`src/rtl/pwm_from_count_if.sv`:
```
// Duty-word valid/ready channel into the PWM block.
// Master drives the word and valid; slave answers with ready.
interface pwm_from_count_if #(
  parameter int W = 16
);
  logic [W-1:0] DUTY_IN;
  logic         DUTY_VLD;
  logic         DUTY_RDY;

  modport master (
    output DUTY_IN,
    output DUTY_VLD,
    input  DUTY_RDY
  );

  modport slave (
    input  DUTY_IN,
    input  DUTY_VLD,
    output DUTY_RDY
  );
endinterface

```
`src/rtl/pwm_from_count.sv`:
```
// PWM generator driven by an upstream recycle counter, double-buffered duty.
// Optional IRQ output is enabled by defining PWM_IRQ_EN.
module pwm_from_count #(
  parameter logic [15:0] MAXC = 16'h000F,
  parameter int          W    = 16
) (
  input  logic           CLK,
  input  logic           n_RESET,
  input  logic [W-1:0]   CNT,
  input  logic           REL,
  output logic           n_CEN_OUT,
  input  logic           START,
  input  logic           STOP,
  pwm_from_count_if.slave duty,
  output logic           PWM,
`ifdef PWM_IRQ_EN
  output logic           IRQ,
`endif
  output logic           BUSY,
  output logic [7:0]     PERIOD_CNT
);

  localparam logic [W-1:0] MAXW = W'(MAXC);

  typedef enum logic [1:0] {
    IDLE,
    ARM,
    RUN,
    DRAIN
  } st_e;

  st_e          st_q, st_d;
  logic         pwm_q, pwm_d;
  logic         ncen_q, ncen_d;
  logic [7:0]   pcnt_q, pcnt_d;
  logic [W-1:0] act_q, act_d;
  logic [W-1:0] shd_q, shd_d;
  logic         pend_q, pend_d;

  logic         bnd;
  logic         acc;
  logic         last;
  logic         cmp;
  logic [W-1:0] duty_eff;

  assign bnd  = REL && (st_q == RUN || st_q == DRAIN);
  assign acc  = duty.DUTY_VLD && !pend_q;
  assign last = (st_q == DRAIN) && (CNT == MAXW);

  // A duty promoted on this boundary already governs this edge's compare
  assign duty_eff = (bnd && pend_q) ? shd_q : act_q;
  assign cmp      = CNT < duty_eff;

  always_ff @(posedge CLK or negedge n_RESET) begin
    if (!n_RESET) st_q <= IDLE;
    else          st_q <= st_d;
  end

  always_comb begin
    st_d = st_q;
    unique case (st_q)
      IDLE:    if (START) st_d = ARM;
      ARM: begin
        if (STOP)     st_d = IDLE;
        else if (REL) st_d = RUN;
      end
      RUN:     if (STOP) st_d = DRAIN;
      DRAIN:   if (last) st_d = IDLE;
      default: st_d = IDLE;
    endcase
  end

  always_comb begin
    pwm_d  = 1'b0;
    ncen_d = ncen_q;
    pcnt_d = pcnt_q;
    act_d  = act_q;
    shd_d  = shd_q;
    pend_d = pend_q;

    unique case (st_q)
      IDLE: begin
        if (START) begin
          ncen_d = 1'b0;
          pcnt_d = 8'd0;
        end
      end
      ARM: begin
        if (STOP)     ncen_d = 1'b1;
        else if (REL) pwm_d  = cmp;
      end
      RUN:   pwm_d = cmp;
      DRAIN: begin
        if (last) ncen_d = 1'b1;
        else      pwm_d  = cmp;
      end
      default: pwm_d = 1'b0;
    endcase

    if (bnd) pcnt_d = pcnt_q + 8'd1;

    if (bnd && pend_q) begin
      act_d  = shd_q;
      pend_d = 1'b0;
    end else if (acc) begin
      if (st_q == IDLE) begin
        act_d = duty.DUTY_IN;
      end else begin
        shd_d  = duty.DUTY_IN;
        pend_d = 1'b1;
      end
    end
  end

  always_ff @(posedge CLK or negedge n_RESET) begin
    if (!n_RESET) begin
      pwm_q  <= 1'b0;
      ncen_q <= 1'b1;
      pcnt_q <= 8'd0;
      act_q  <= '0;
      shd_q  <= '0;
      pend_q <= 1'b0;
    end else begin
      pwm_q  <= pwm_d;
      ncen_q <= ncen_d;
      pcnt_q <= pcnt_d;
      act_q  <= act_d;
      shd_q  <= shd_d;
      pend_q <= pend_d;
    end
  end

`ifdef PWM_IRQ_EN
  logic irq_q;

  always_ff @(posedge CLK or negedge n_RESET) begin
    if (!n_RESET) irq_q <= 1'b0;
    else          irq_q <= bnd || last;
  end

  assign IRQ = irq_q;
`endif

  assign PWM           = pwm_q;
  assign n_CEN_OUT     = ncen_q;
  assign PERIOD_CNT    = pcnt_q;
  assign BUSY          = (st_q != IDLE);
  assign duty.DUTY_RDY = !pend_q;

endmodule

```
`src/flat_wrapper.sv`:
```
// flat-port wrapper written by rule: the top's interface ports become plain ports
module pwm_from_count_flat 
#(
  parameter logic [15:0] MAXC = 16'h000F,
  parameter int          W    = 16
)
  (CLK, n_RESET, CNT, REL, n_CEN_OUT, START, STOP, PWM, BUSY, PERIOD_CNT, duty_DUTY_IN, duty_DUTY_VLD, duty_DUTY_RDY);
  pwm_from_count_if #(.W(W)) duty_i ();
  input  logic CLK;
  input  logic n_RESET;
  input  logic [W-1:0] CNT;
  input  logic REL;
  output logic n_CEN_OUT;
  input  logic START;
  input  logic STOP;
  output logic PWM;
  output logic BUSY;
  output logic [7:0] PERIOD_CNT;
  input wire logic [$bits(duty_i.DUTY_IN)-1:0] duty_DUTY_IN;
  input wire logic [$bits(duty_i.DUTY_VLD)-1:0] duty_DUTY_VLD;
  output wire logic [$bits(duty_i.DUTY_RDY)-1:0] duty_DUTY_RDY;
  assign duty_i.DUTY_IN = duty_DUTY_IN;
  assign duty_i.DUTY_VLD = duty_DUTY_VLD;
  assign duty_DUTY_RDY = duty_i.DUTY_RDY;
  pwm_from_count #(.MAXC(MAXC), .W(W)) u_core (.CLK(CLK), .n_RESET(n_RESET), .CNT(CNT), .REL(REL), .n_CEN_OUT(n_CEN_OUT), .START(START), .STOP(STOP), .duty(duty_i), .PWM(PWM), .BUSY(BUSY), .PERIOD_CNT(PERIOD_CNT));
endmodule
```
`config.mk`:
```
export PLATFORM = ihp-sg13g2
export DESIGN_NAME = pwm_from_count_flat
export DESIGN_NICKNAME = d
export VERILOG_FILES = /design/src/rtl/pwm_from_count_if.sv /design/src/rtl/pwm_from_count.sv /design/src/flat_wrapper.sv
export SDC_FILE = /design/constraint.sdc
export NUM_CORES = 1
export LEC_CHECK = 0
export ABC_CLOCK_PERIOD_IN_PS = 1640
export BUFFER_PORTS_ARGS = -buffer_cell sg13g2_buf_2
export CORE_MARGIN = 20
export CORE_UTILIZATION = 56
export DETAILED_ROUTE_END_ITERATION = 12
export GPL_TIMING_DRIVEN = 0
export PLACE_DENSITY = 0.78
export SKIP_CTS_REPAIR_TIMING = 1
export SLEW_MARGIN = 10
export SYNTH_ARGS = -nofsm -noshare
export SYNTH_HDL_FRONTEND = slang
export SYNTH_SLANG_ARGS = --single-unit
```
`constraint.sdc`:
```
create_clock -name CLK -period 1.64 [get_ports CLK]
set_input_delay 0.082 -clock CLK [delete_from_list [all_inputs] [get_ports CLK]]
set_output_delay 0.082 -clock CLK [all_outputs]
set_load 0.1 [all_outputs]
```
==> results of run 1 <==
==> metal layers <==
| metal | up-vias | routed length, um |
|---|---|---|
| Metal5 | - | 24 |
| Metal4 | 3 | 337 |
| Metal1 | 1157 | - |
| Metal2 | 1028 | 4728 |
| Metal3 | 50 | 4347 |
==> flip-flops by register name (all words and copies together), names as in the netlist <==
register           count
u_core.act_q          16
u_core.n_CEN_OUT       1
u_core.shd_q          16
u_core.PERIOD_CNT      8
u_core.PWM             1
u_core.st_q            2
u_core.pend_q          1
==> final cells by class <==
type / instances / area, um^2 / area share, %
plain buffers: 9 / 112.5 / 2.108
clock buffers: 9 / 130.6 / 2.448
clock inverters: 3 / 16.33 / 0.3060
inverters: 18 / 97.98 / 1.836
multi-input cells: 205 / 2199 / 41.21
flip-flops and latches: 45 / 2205 / 41.31
repair buffers: 66 / 575.2 / 10.78
==> critical path, stage by stage, from the launching register on <==
cell	delay, ns
sg13g2_dfrbpq_1	0.19
sg13g2_buf_2	0.12
sg13g2_and3_1	0.14
sg13g2_buf_2	0.14
sg13g2_buf_2	0.13
sg13g2_buf_2	0.14
sg13g2_and2_1	0.12
sg13g2_a21oi_1	0.06
sg13g2_a22oi_1	0.11
sg13g2_inv_1	0.04
sg13g2_or3_1	0.13
sg13g2_a21oi_1	0.07
==> synthesized netlist by cell type (5+ instances only) <==
| master | number | area share, % |
|---|---|---|
| sg13g2_nand2b_1 | 8 | 1.6 |
| sg13g2_mux2_1 | 28 | 11 |
| sg13g2_inv_1 | 18 | 2.1 |
| sg13g2_o21ai_1 | 15 | 3.0 |
| sg13g2_nand3_1 | 8 | 1.6 |
| sg13g2_nor2_1 | 11 | 1.7 |
| sg13g2_a21oi_1 | 25 | 4.9 |
| sg13g2_nor2b_1 | 6 | 1.2 |
| sg13g2_nand2_1 | 46 | 7.2 |
| sg13g2_and2_1 | 7 | 1.4 |
| sg13g2_a22oi_1 | 12 | 2.8 |
| sg13g2_dfrbpq_1 | 45 | 48 |
| sg13g2_and4_1 | 5 | 1.6 |
==> path summary, 6_finish.rpt <==
path / startpoint / end / cells after the start
max: u_core.pend_q / u_core.PWM / 11
min: duty_DUTY_IN[4] / u_core.act_q[4] / 3
max reg2reg: u_core.pend_q / u_core.PWM / 11
min reg2reg: u_core.act_q[11] / u_core.act_q[11] / 2
max in group asynchronous: n_RESET / u_core.shd_q[1] / 4
min in group asynchronous: n_RESET / u_core.shd_q[4] / 2
==> stage by stage <==
stage	hold slack, ns	setup TNS, ns	power [uW]	util (%)	setup WS (ns)
floorplan	0.1790	0	3344	-	0.1674
global placement	0.2731	0	3626	64.43	0.2343
detailed placement	0.2779	-0.6864	3699	66.00	-0.09572
CTS	0.02812	-0.9703	4158	67.88	-0.1337
global route	0.01108	0	4365	68.02	0.02115
finish	0.04027	0	4158	68.02	0.1332
==> power by group through the flow <==
stage / Clock, uW / Combinational, uW / Sequential [uW]
finish: 456 / 1400 / 2310
global route: 508 / 1510 / 2350
CTS: 465 / 1390 / 2310
detailed placement: 0 / 1370 / 2330
global placement: 0 / 1310 / 2310
floorplan: 0 / 870 / 2470
==> cells by family after synthesis <==
group / synth area share, %
flip-flops: 47.82
AND/OR/NAND/NOR: 20.07
XOR/XNOR: 2.519
AO/OA/AOI/OAI: 14.00
multiplexers: 11.02
buffers and inverters: 4.566
==> summary.md, run 1 <==
| Metric | Value |
|---|---|
| Antenna violations before repair | `0` |
| Placement-stage cell area | `between 5000 and 6000 um^2` |
| Crit path launch type | `flip-flop` |
| Placed cell count | `between 300 and 400` |
| Worst max-slew margin expressed relative to the limit | `between 80 and 90%` |
| Highest Clock Rate | `around 660 MHz` |
| Later-pin clock latency in the skew report | `0.23 ns` |
| Most common cell after layout, fill and taps aside | `sg13g2_buf_2` |
| Initial standard-cell utilization of the core | `roughly three fifths` |
| Area growth from synthesis to layout | `15.74%` |
| Highest net fanout along the worst path | `8` |
| Final HPWL from detailed placement | `between 7000 and 8000 um` |
| Routing layer with the top usage in global route | `Metal2` |
| Placeable core region | `roughly 8000 um^2` |
| Gr usage total | `approximately 7.7%` |
| First-pass iteration count of the detailed router | `4` |
| Setup skew after layout | `around 0.010 ns` |
| Commonest non-fill, non-tap cells in the layout | `sg13g2_buf_2 (57), sg13g2_nand2_1 (46), sg13g2_dfrbpq_1 (45)` |
| Crit path DAT | `1.62 ns` |
| #FFs+latches synth | `45` |
| GR Util Metal2 | `between 10% and 20%` |
| Required time worst endpoint | `between 1.5 and 2 ns` |
| Crit. End Element | `flip-flop` |
| Synth Net Count | `approximately 320` |
| CTS root buf | `sg13g2_buf_4` |
| Routed wirelength normalized by instance count | `around 27 um` |
| Hold Crit Class | `input pin to flip-flop` |
| Number of design-rule violations left by the first detailed-router iteration | `102` |
| Number of distinct library cell variants in the gate-level netlist after synthesis | `30` |
| Maximum number of pins on one net before global-route repair | `9` |
| Static Leakage | `between 0.15 and 0.2 uW` |
| GR Util Metal3 | `12.39%` |
| Overall die height | `roughly 130 um` |
| Fraction of power consumed by sequential logic | `a little under three fifths` |
| Sequential area share after synthesis | `between 40% and 50%` |
| Switching Fraction | `30.63%` |
| Net count reported at finish | `about 390` |
| Worst VDD drop | `around 7500 uV` |
| DIE WIDTH | `~130 um` |
| Total of buffers placed on input and output ports | `a little under 50` |
| Max-capacitance violation count | `0` |
| Comb power frac | `around 34%` |
| Ant diodes | `0` |
| TritonCTS Buffers | `9` |
| Final wirelength | `9436 um` |
| Syn. warnings | `1` |
| Row count | `23` |
| Power density over the cells | `roughly 780 nW/um^2` |
| Number of tap cells added at floorplan | `0` |
| Final Non-Filler Cells | `approximately 360` |
| Share of the clock period used by the worst path | `approximately nine tenths` |
| Clock transition at the registers of the reported paths | `around 0.050 ns` |
| Maximum clock path buffer count | `2` |
| Fill cell count | `between 400 and 500` |
| Slew Viols, Final | `0` |
| Final global-route overflow total | `0` |
| Clock sinks | `45` |
| Setup violations, final | `0` |
| Share of cells above drive strength 1 | `21.69%` |
| CTS tree | `done` |
| Number of primary I/O pins | `50` |
| Number of max-fanout violations in the final report | `0` |
| First-pass GRT wire length | `around 15000 um` |
| Number of hold-slack violations in the final timing report | `0` |
| Switch Pwr | `approximately 1300 uW` |
| Global-route Metal4 utilization | `less than 1%` |
| Setup repair after global routing missed its margin | `false` |
| Vias in the first global route | `about 2.3k` |
| Depth of the CTS H-tree | `3` |
| Cell count after synthesis | `roughly 280` |
| Post-Synthesis Mean Instance Area | `between 15 and 20 um^2` |
| Final cell area excluding filler cells | `between 5000 and 6000 um^2` |
| Primary FF master, synth | `sg13g2_dfrbpq_1` |
| Total standard cell area after synthesis | `~4600 um^2` |
| P_int | `approximately 2900 uW` |
| Clock share of power | `11.0%` |
| Min cycle time layout | `1.507 ns` |
| Measured slew at the worst slew-check pin | `between 0.2 and 0.3 ns` |
| Final GP Congestion | `around 0.55` |
| Detailed-route DRC error count | `0` |
| Die Outline Area | `17090 um^2` |
| Final ANT Viol Nets | `0` |
| Critical path class | `flip-flop to flip-flop` |
| Vias per cell | `about 6.3` |
| Internal reg-to-reg setup slack | `approximately 0.13 ns` |
| Status | `finished, final reports clean` |
| Vias post-DR | `around 2.2k` |
No activity file was read; power rests on OpenSTA's default activity.
==> run 2, diff against run 1 <==
--- a/config.mk
+++ b/config.mk
@@ -6,7 +6,7 @@
 export NUM_CORES = 1
 export LEC_CHECK = 0
 export ABC_CLOCK_PERIOD_IN_PS = 1640
-export BUFFER_PORTS_ARGS = -buffer_cell sg13g2_buf_2
+export BUFFER_PORTS_ARGS = -buffer_cell sg13g2_buf_4
 export CORE_MARGIN = 20
 export CORE_UTILIZATION = 56
 export DETAILED_ROUTE_END_ITERATION = 12
==> run 2 against run 1 <==
  * Hold slack gained 0.0068 ns
  * Global-route usage fell by 0.12 points
  * Clock power decreased by 0.9%
  * Non-clock buffer count unchanged
  * Combinational power increased by 3%
  * Count of clock-buffer cells in the layout stayed put
  * Critical path type unchanged
  * Largest power group unchanged
  * Highest routed layer is now Metal4
==> summary.md, run 2 (synthesis gave the netlist of run 1 again) <==
| Metric | Value |
|---|---|
| Final GP Congestion | `0.5444 (-0.17%)` |
| Cell-by-cell listing of the critical path | `buf_2 -> nand3_1 -> buf_4 -> buf_8 -> buf_2 -> nand2_1 -> a221oi_1 -> nand2b_1 -> a221oi_1 -> or3_1 -> a21oi_1` |
| First-pass GRT wire length | `14700 um (+0.20%)` |
| Number of design-rule violations left by the first detailed-router iteration | `75 (-26%)` |
| Setup repair after global routing missed its margin | `false` |
| Critical path class | `flip-flop to flip-flop` |
| Commonest non-fill, non-tap cells in the layout | `sg13g2_buf_4 (59), sg13g2_nand2_1 (46), sg13g2_dfrbpq_1 (45)` |
| Later-pin clock latency in the skew report | `0.23 ns (about the same)` |
| Status | `finished, final reports clean` |
| Depth of the CTS H-tree | `3 (unchanged)` |
| Initial standard-cell utilization of the core | `58.77% (unchanged)` |
| Final wirelength | `9285 um (-1.6%)` |
| TritonCTS Buffers | `9 (unchanged)` |
| Ant diodes | `0 (unchanged)` |
| Total power | `4194 uW (+0.86%)` |
| Row count | `23 (unchanged)` |
| Highest net fanout along the worst path | `8 (unchanged)` |
| Placeable core region | `7845 um^2 (unchanged)` |
| Hold Crit Class | `input pin to flip-flop` |
| Cell with the largest stage delay on the worst path | `sg13g2_dfrbpq_1` |
| Required time worst endpoint | `1.74 ns (about the same)` |
| Slowest cell delay on critical path | `0.19 ns (about the same)` |
| Vias per cell | `6.082 (-3.5%)` |
| Setup violations, final | `0 (unchanged)` |
| Vias in the first global route | `2285 (-2.3%)` |
| Measured slew at the worst slew-check pin | `0.2876 ns (+0.008314 ns)` |
| Maximum clock path buffer count | `2 (unchanged)` |
| Final ANT Viol Nets | `0 (unchanged)` |
| Clock transition at the registers of the reported paths | `0.05 ns (about the same)` |
| Detailed-route DRC error count | `0 (unchanged)` |
| Routed wirelength normalized by instance count | `26.15 um (-1.6%)` |
| Share of the clock period used by the worst path | `92.70% (+0.82 points)` |
| Crit. End Element | `flip-flop` |
| Max-capacitance violation count | `0 (unchanged)` |
| Worst VDD drop | `7822 uV (+4.2%)` |
| Vias post-DR | `2159 (-3.5%)` |
| First-pass iteration count of the detailed router | `4 (unchanged)` |
| Number of tap cells added at floorplan | `0 (unchanged)` |
| Highest Clock Rate | `657.8 MHz (-0.88%)` |
| Worst max-slew margin expressed relative to the limit | `88.53% (-0.33 points)` |
| Crit path DAT | `1.62 ns (about the same)` |
| Power density over the cells | `748.6 nW/um^2 (-3.9%)` |
| Static Leakage | `0.1803 uW (-0.74%)` |
| Slew Viols, Final | `0 (unchanged)` |
| Number of hold-slack violations in the final timing report | `0 (unchanged)` |
| Gr usage total | `7.602% (-0.12 points)` |
| Most common cell after layout, fill and taps aside | `sg13g2_buf_4` |
| DIE WIDTH | `130.7 um (unchanged)` |
| CTS root buf | `sg13g2_buf_4` |
| Number of max-fanout violations in the final report | `0 (unchanged)` |
| Area growth from synthesis to layout | `21.53%` |
| CTS tree | `done` |
| Overall die height | `130.7 um (unchanged)` |
| Antenna violations before repair | `0 (unchanged)` |
| Delay-heaviest family, CP | `buffers and inverters` |
| Setup skew after layout | `0.008170 ns (-0.001798 ns)` |
| Clock sinks | `45 (unchanged)` |
| Die Outline Area | `17090 um^2 (unchanged)` |
| Number of primary I/O pins | `50 (unchanged)` |
| Share of cells above drive strength 1 | `21.69% (unchanged)` |
| Min cycle time layout | `1.520 ns (+0.01345 ns)` |
| Net count reported at finish | `392 (unchanged)` |
| Final global-route overflow total | `0 (unchanged)` |
| Maximum number of pins on one net before global-route repair | `9 (unchanged)` |
| Number of buffer and inverter instances along the worst setup path | `4 (-1)` |
| Total of buffers placed on input and output ports | `49 (unchanged)` |
| Setup total negative slack | `0 ns (unchanged)` |
| Crit path launch type | `flip-flop` |
| Final HPWL from detailed placement | `7445 um (-0.23%)` |
run 2: path summary, 6_finish.rpt:
path                            startpoint              end  slack, ns  depth (start not counted)
setup / recovery             u_core.pend_q       u_core.PWM       0.12                         11
hold reg to reg            u_core.act_q[7]  u_core.act_q[7]       0.29                          2
hold / removal             duty_DUTY_IN[5]  u_core.shd_q[5]       0.05                          2
min in group asynchronous          n_RESET  u_core.shd_q[4]       0.24                          2
setup reg to reg             u_core.pend_q       u_core.PWM       0.12                         11
max in group asynchronous          n_RESET  u_core.shd_q[1]       0.83                          4
run 2: metal layers:
layer | vias up | wire [um] | track usage [%] | share of wire [%]
Metal5 | - | 0 | 0 | 0
Metal4 | 0 | 136 | 0.1097 | 1.5
Metal3 | 28 | 4359 | 12.77 | 47
Metal2 | 975 | 4789 | 18.18 | 52
Metal1 | 1156 | - | - | -
run 2: report_power, final:
group          switching (uW)  total (uW)  internal [uW]
clock network             245         452            207
logic                     814        1440            626
registers                 195        2300           2110
total                    1250        4190           2940
run 2: cell type report:
cell class,count,area (um^2)
Multi-Input combinational cell,205,2199
Fill cell,358,2243
Timing Repair Buffer,66,841.9
Buffer,9,112.5
Clock buffer,9,130.6
Clock inverter,3,16.33
Sequential cell,45,2205
Inverter,18,97.98
run 2: through the flow:
step	hold WS, ns	std cells	util [%]	cell area [um^2]	setup WS, ns
after floorplan	0.1790	277	-	4610	0.1674
after global placement	0.2764	326	67.83	5322	0.2255
after detailed placement	0.2800	343	69.40	5445	-0.1099
after CTS	0.04037	355	71.28	5592	-0.1286
after global routing	0.03108	355	71.42	5603	0.01357
final	0.04707	355	71.42	5603	0.1198
==> run 3, diff against run 2 <==
--- a/config.mk
+++ b/config.mk
@@ -6,10 +6,10 @@
 export NUM_CORES = 1
 export LEC_CHECK = 0
 export ABC_CLOCK_PERIOD_IN_PS = 1640
-export BUFFER_PORTS_ARGS = -buffer_cell sg13g2_buf_4
 export CORE_MARGIN = 20
-export CORE_UTILIZATION = 56
+export CORE_UTILIZATION = 62
 export DETAILED_ROUTE_END_ITERATION = 12
+export DONT_BUFFER_PORTS = 1
 export GPL_TIMING_DRIVEN = 0
 export PLACE_DENSITY = 0.78
 export SKIP_CTS_REPAIR_TIMING = 1
==> run 3 against run 2 <==
  * The run now ends with fanout limit unresolved
  * Sequential power is 9.1% higher
  * Critical endpoint unchanged
  * Largest power group unchanged
  * Clock power hardly changed
  * First-iteration DRC count is 28% higher
  * Critical path type unchanged
  * Combinational power is 21% lower
  * Hold slack worse by 0.027 ns
==> summary.md, run 3 (synthesis gave the netlist of run 1 again) <==
| Metric | Value |
|---|---|
| Delay-heaviest family, CP | `buffers and inverters` |
| Most common cell after layout, fill and taps aside | `sg13g2_nand2_1` |
| Crit path DAT | `1.61 ns (about the same)` |
| Number of design-rule violations left by the first detailed-router iteration | `96 (+28%)` |
| Depth of the CTS H-tree | `3 (unchanged)` |
| CTS tree | `done` |
| Cell-by-cell listing of the critical path | `buf_4 -> and3_1 -> buf_2 -> buf_2 -> buf_4 -> and2_1 -> a21oi_1 -> a22oi_1 -> inv_1 -> or3_1 -> a21oi_1` |
| Later-pin clock latency in the skew report | `0.23 ns (about the same)` |
| Number of primary I/O pins | `50 (unchanged)` |
| Slowest cell delay on critical path | `0.20 ns (about the same)` |
| Clock sinks | `45 (unchanged)` |
| Number of hold-slack violations in the final timing report | `0 (unchanged)` |
| Ant diodes | `0 (unchanged)` |
| Placeable core region | `7145 um^2 (-8.9%)` |
| Final wirelength | `8968 um (-3.4%)` |
| Routed wirelength normalized by instance count | `28.47 um (+8.9%)` |
| Maximum clock path buffer count | `2 (unchanged)` |
| Power density over the cells | `792.7 nW/um^2 (+5.9%)` |
| Share of cells above drive strength 1 | `10.16% (-12 points)` |
| Measured slew at the worst slew-check pin | `0.5074 ns (+0.2197 ns)` |
| Highest Clock Rate | `668.4 MHz (+1.6%)` |
| Clock transition at the registers of the reported paths | `0.05 ns (about the same)` |
| Maximum number of pins on one net before global-route repair | `46 (+37)` |
| Slew Viols, Final | `0 (unchanged)` |
| Number of tap cells added at floorplan | `0 (unchanged)` |
| Setup violations, final | `0 (unchanged)` |
| Final GP Congestion | `0.5471 (+0.50%)` |
| Gr usage total | `7.966% (+0.36 points)` |
| Setup skew after layout | `0.006536 ns (-0.001634 ns)` |
| Hold Crit Class | `input pin to flip-flop` |
| Failing checks | `fanout limit` |
| Setup repair after global routing missed its margin | `false` |
| Static Leakage | `0.1586 uW (-12%)` |
| Antenna violations before repair | `0 (unchanged)` |
| Commonest non-fill, non-tap cells in the layout | `sg13g2_nand2_1 (46), sg13g2_dfrbpq_1 (45), sg13g2_mux2_1 (28)` |
| Required time worst endpoint | `1.75 ns (about the same)` |
| Number of max-fanout violations in the final report | `1 (+1)` |
| Initial standard-cell utilization of the core | `64.53% (+5.8 points)` |
| Status | `complete, but fails checks` |
| Vias post-DR | `2099 (-2.8%)` |
| Die Outline Area | `15930 um^2 (-6.8%)` |
| Vias per cell | `6.663 (+9.6%)` |
| Final HPWL from detailed placement | `6835 um (-8.2%)` |
| Overall die height | `126.2 um (-3.4%)` |
| Final global-route overflow total | `0 (unchanged)` |
| Crit. End Element | `flip-flop` |
| Final Non-Filler Cells | `315 (-11%)` |
| DIE WIDTH | `126.2 um (-3.4%)` |
| Area growth from synthesis to layout | `12.16%` |
| Highest net fanout along the worst path | `8 (unchanged)` |
| Vias in the first global route | `2115 (-7.4%)` |
| TritonCTS Buffers | `9 (unchanged)` |
| Max-capacitance violation count | `0 (unchanged)` |
| Setup total negative slack | `0 ns (unchanged)` |
| Detailed-route DRC error count | `0 (unchanged)` |
| Placed cell count | `285 (-17%)` |
| Total of buffers placed on input and output ports | `0 (-100%)` |
| First-pass GRT wire length | `13850 um (-5.8%)` |
| Worst VDD drop | `4433 uV (-43%)` |
| Final ANT Viol Nets | `0 (unchanged)` |
| Cell with the largest stage delay on the worst path | `sg13g2_dfrbpq_1` |
| Total power | `4099 uW (-2.3%)` |
| First-pass iteration count of the detailed router | `4 (unchanged)` |
| Min cycle time layout | `1.496 ns (-0.02419 ns)` |
| Share of the clock period used by the worst path | `91.22% (-1.5 points)` |
| Net count reported at finish | `352 (-10%)` |
| Number of buffer and inverter instances along the worst setup path | `5 (+1)` |
| CTS root buf | `sg13g2_buf_4` |
| Crit path launch type | `flip-flop` |
| Row count | `22 (-4.3%)` |
| Critical path class | `flip-flop to flip-flop` |
| Worst max-slew margin expressed relative to the limit | `79.76% (-8.8 points)` |
==> run 3: cell types whose count changed in the layout (fill, tap and decap cells not counted), sizes merged <==
cell and delta:
buf -56, dlygate4sd3 +16
==> run 3: path summary, 6_finish.rpt <==
kind                                 start                   end  slack [ns]  depth (start not counted)
max in group asynchronous          n_RESET       u_core.shd_q[1]        1.53                          1
max reg2reg                  u_core.pend_q            u_core.PWM        0.14                         11
min in group asynchronous          n_RESET  u_core.PERIOD_CNT[4]        0.07                          1
max                          u_core.pend_q            u_core.PWM        0.14                         11
min reg2reg                u_core.act_q[7]       u_core.act_q[7]        0.30                          2
min                                   STOP        u_core.st_q[0]        0.02                          2
==> run 3: worst reg2reg max path: cells and delay by family, from the launching register on <==
kind / cells / stage delay [ns]
buf+inv: 5 / 0.57
simple gates: 3 / 0.38
compound gates: 3 / 0.23
flops: 1 / 0.20
==> run 3: metal layers <==
layer | global-route usage, % | wire length [um]
Metal4 | 0 | 288
Metal3 | 12.75 | 4220
Metal2 | 20.04 | 4459
Metal5 | 0 | 0
==> run 3: power by group <==
group	switching [uW]	internal, uW
clock	243	207
combinational	595	544
sequential	403	2110
==> run 3: stage by stage <==
stage	hold slack (ns)	area (um^2)	utilization (%)	setup WS (ns)
after floorplan	0.1790	4610	-	0.1674
after global placement	0.1966	4610	64.53	-0.1090
after detailed placement	0.1973	4668	65.34	-0.2802
after CTS	-0.04591	4815	67.39	-0.3008
after global routing	0.01203	5171	72.37	0.02165
final	0.02011	5171	72.37	0.1440
==> run 3: layout make-up <==
type / instances / area, um^2
inverter: 18 / 108.9
multi-input combinational: 205 / 2203
timing repair buffer: 26 / 395.5
fill: 316 / 1974
clock inverter: 3 / 16.33
sequential: 45 / 2205
clock buffer: 9 / 130.6
buffer: 9 / 112.5
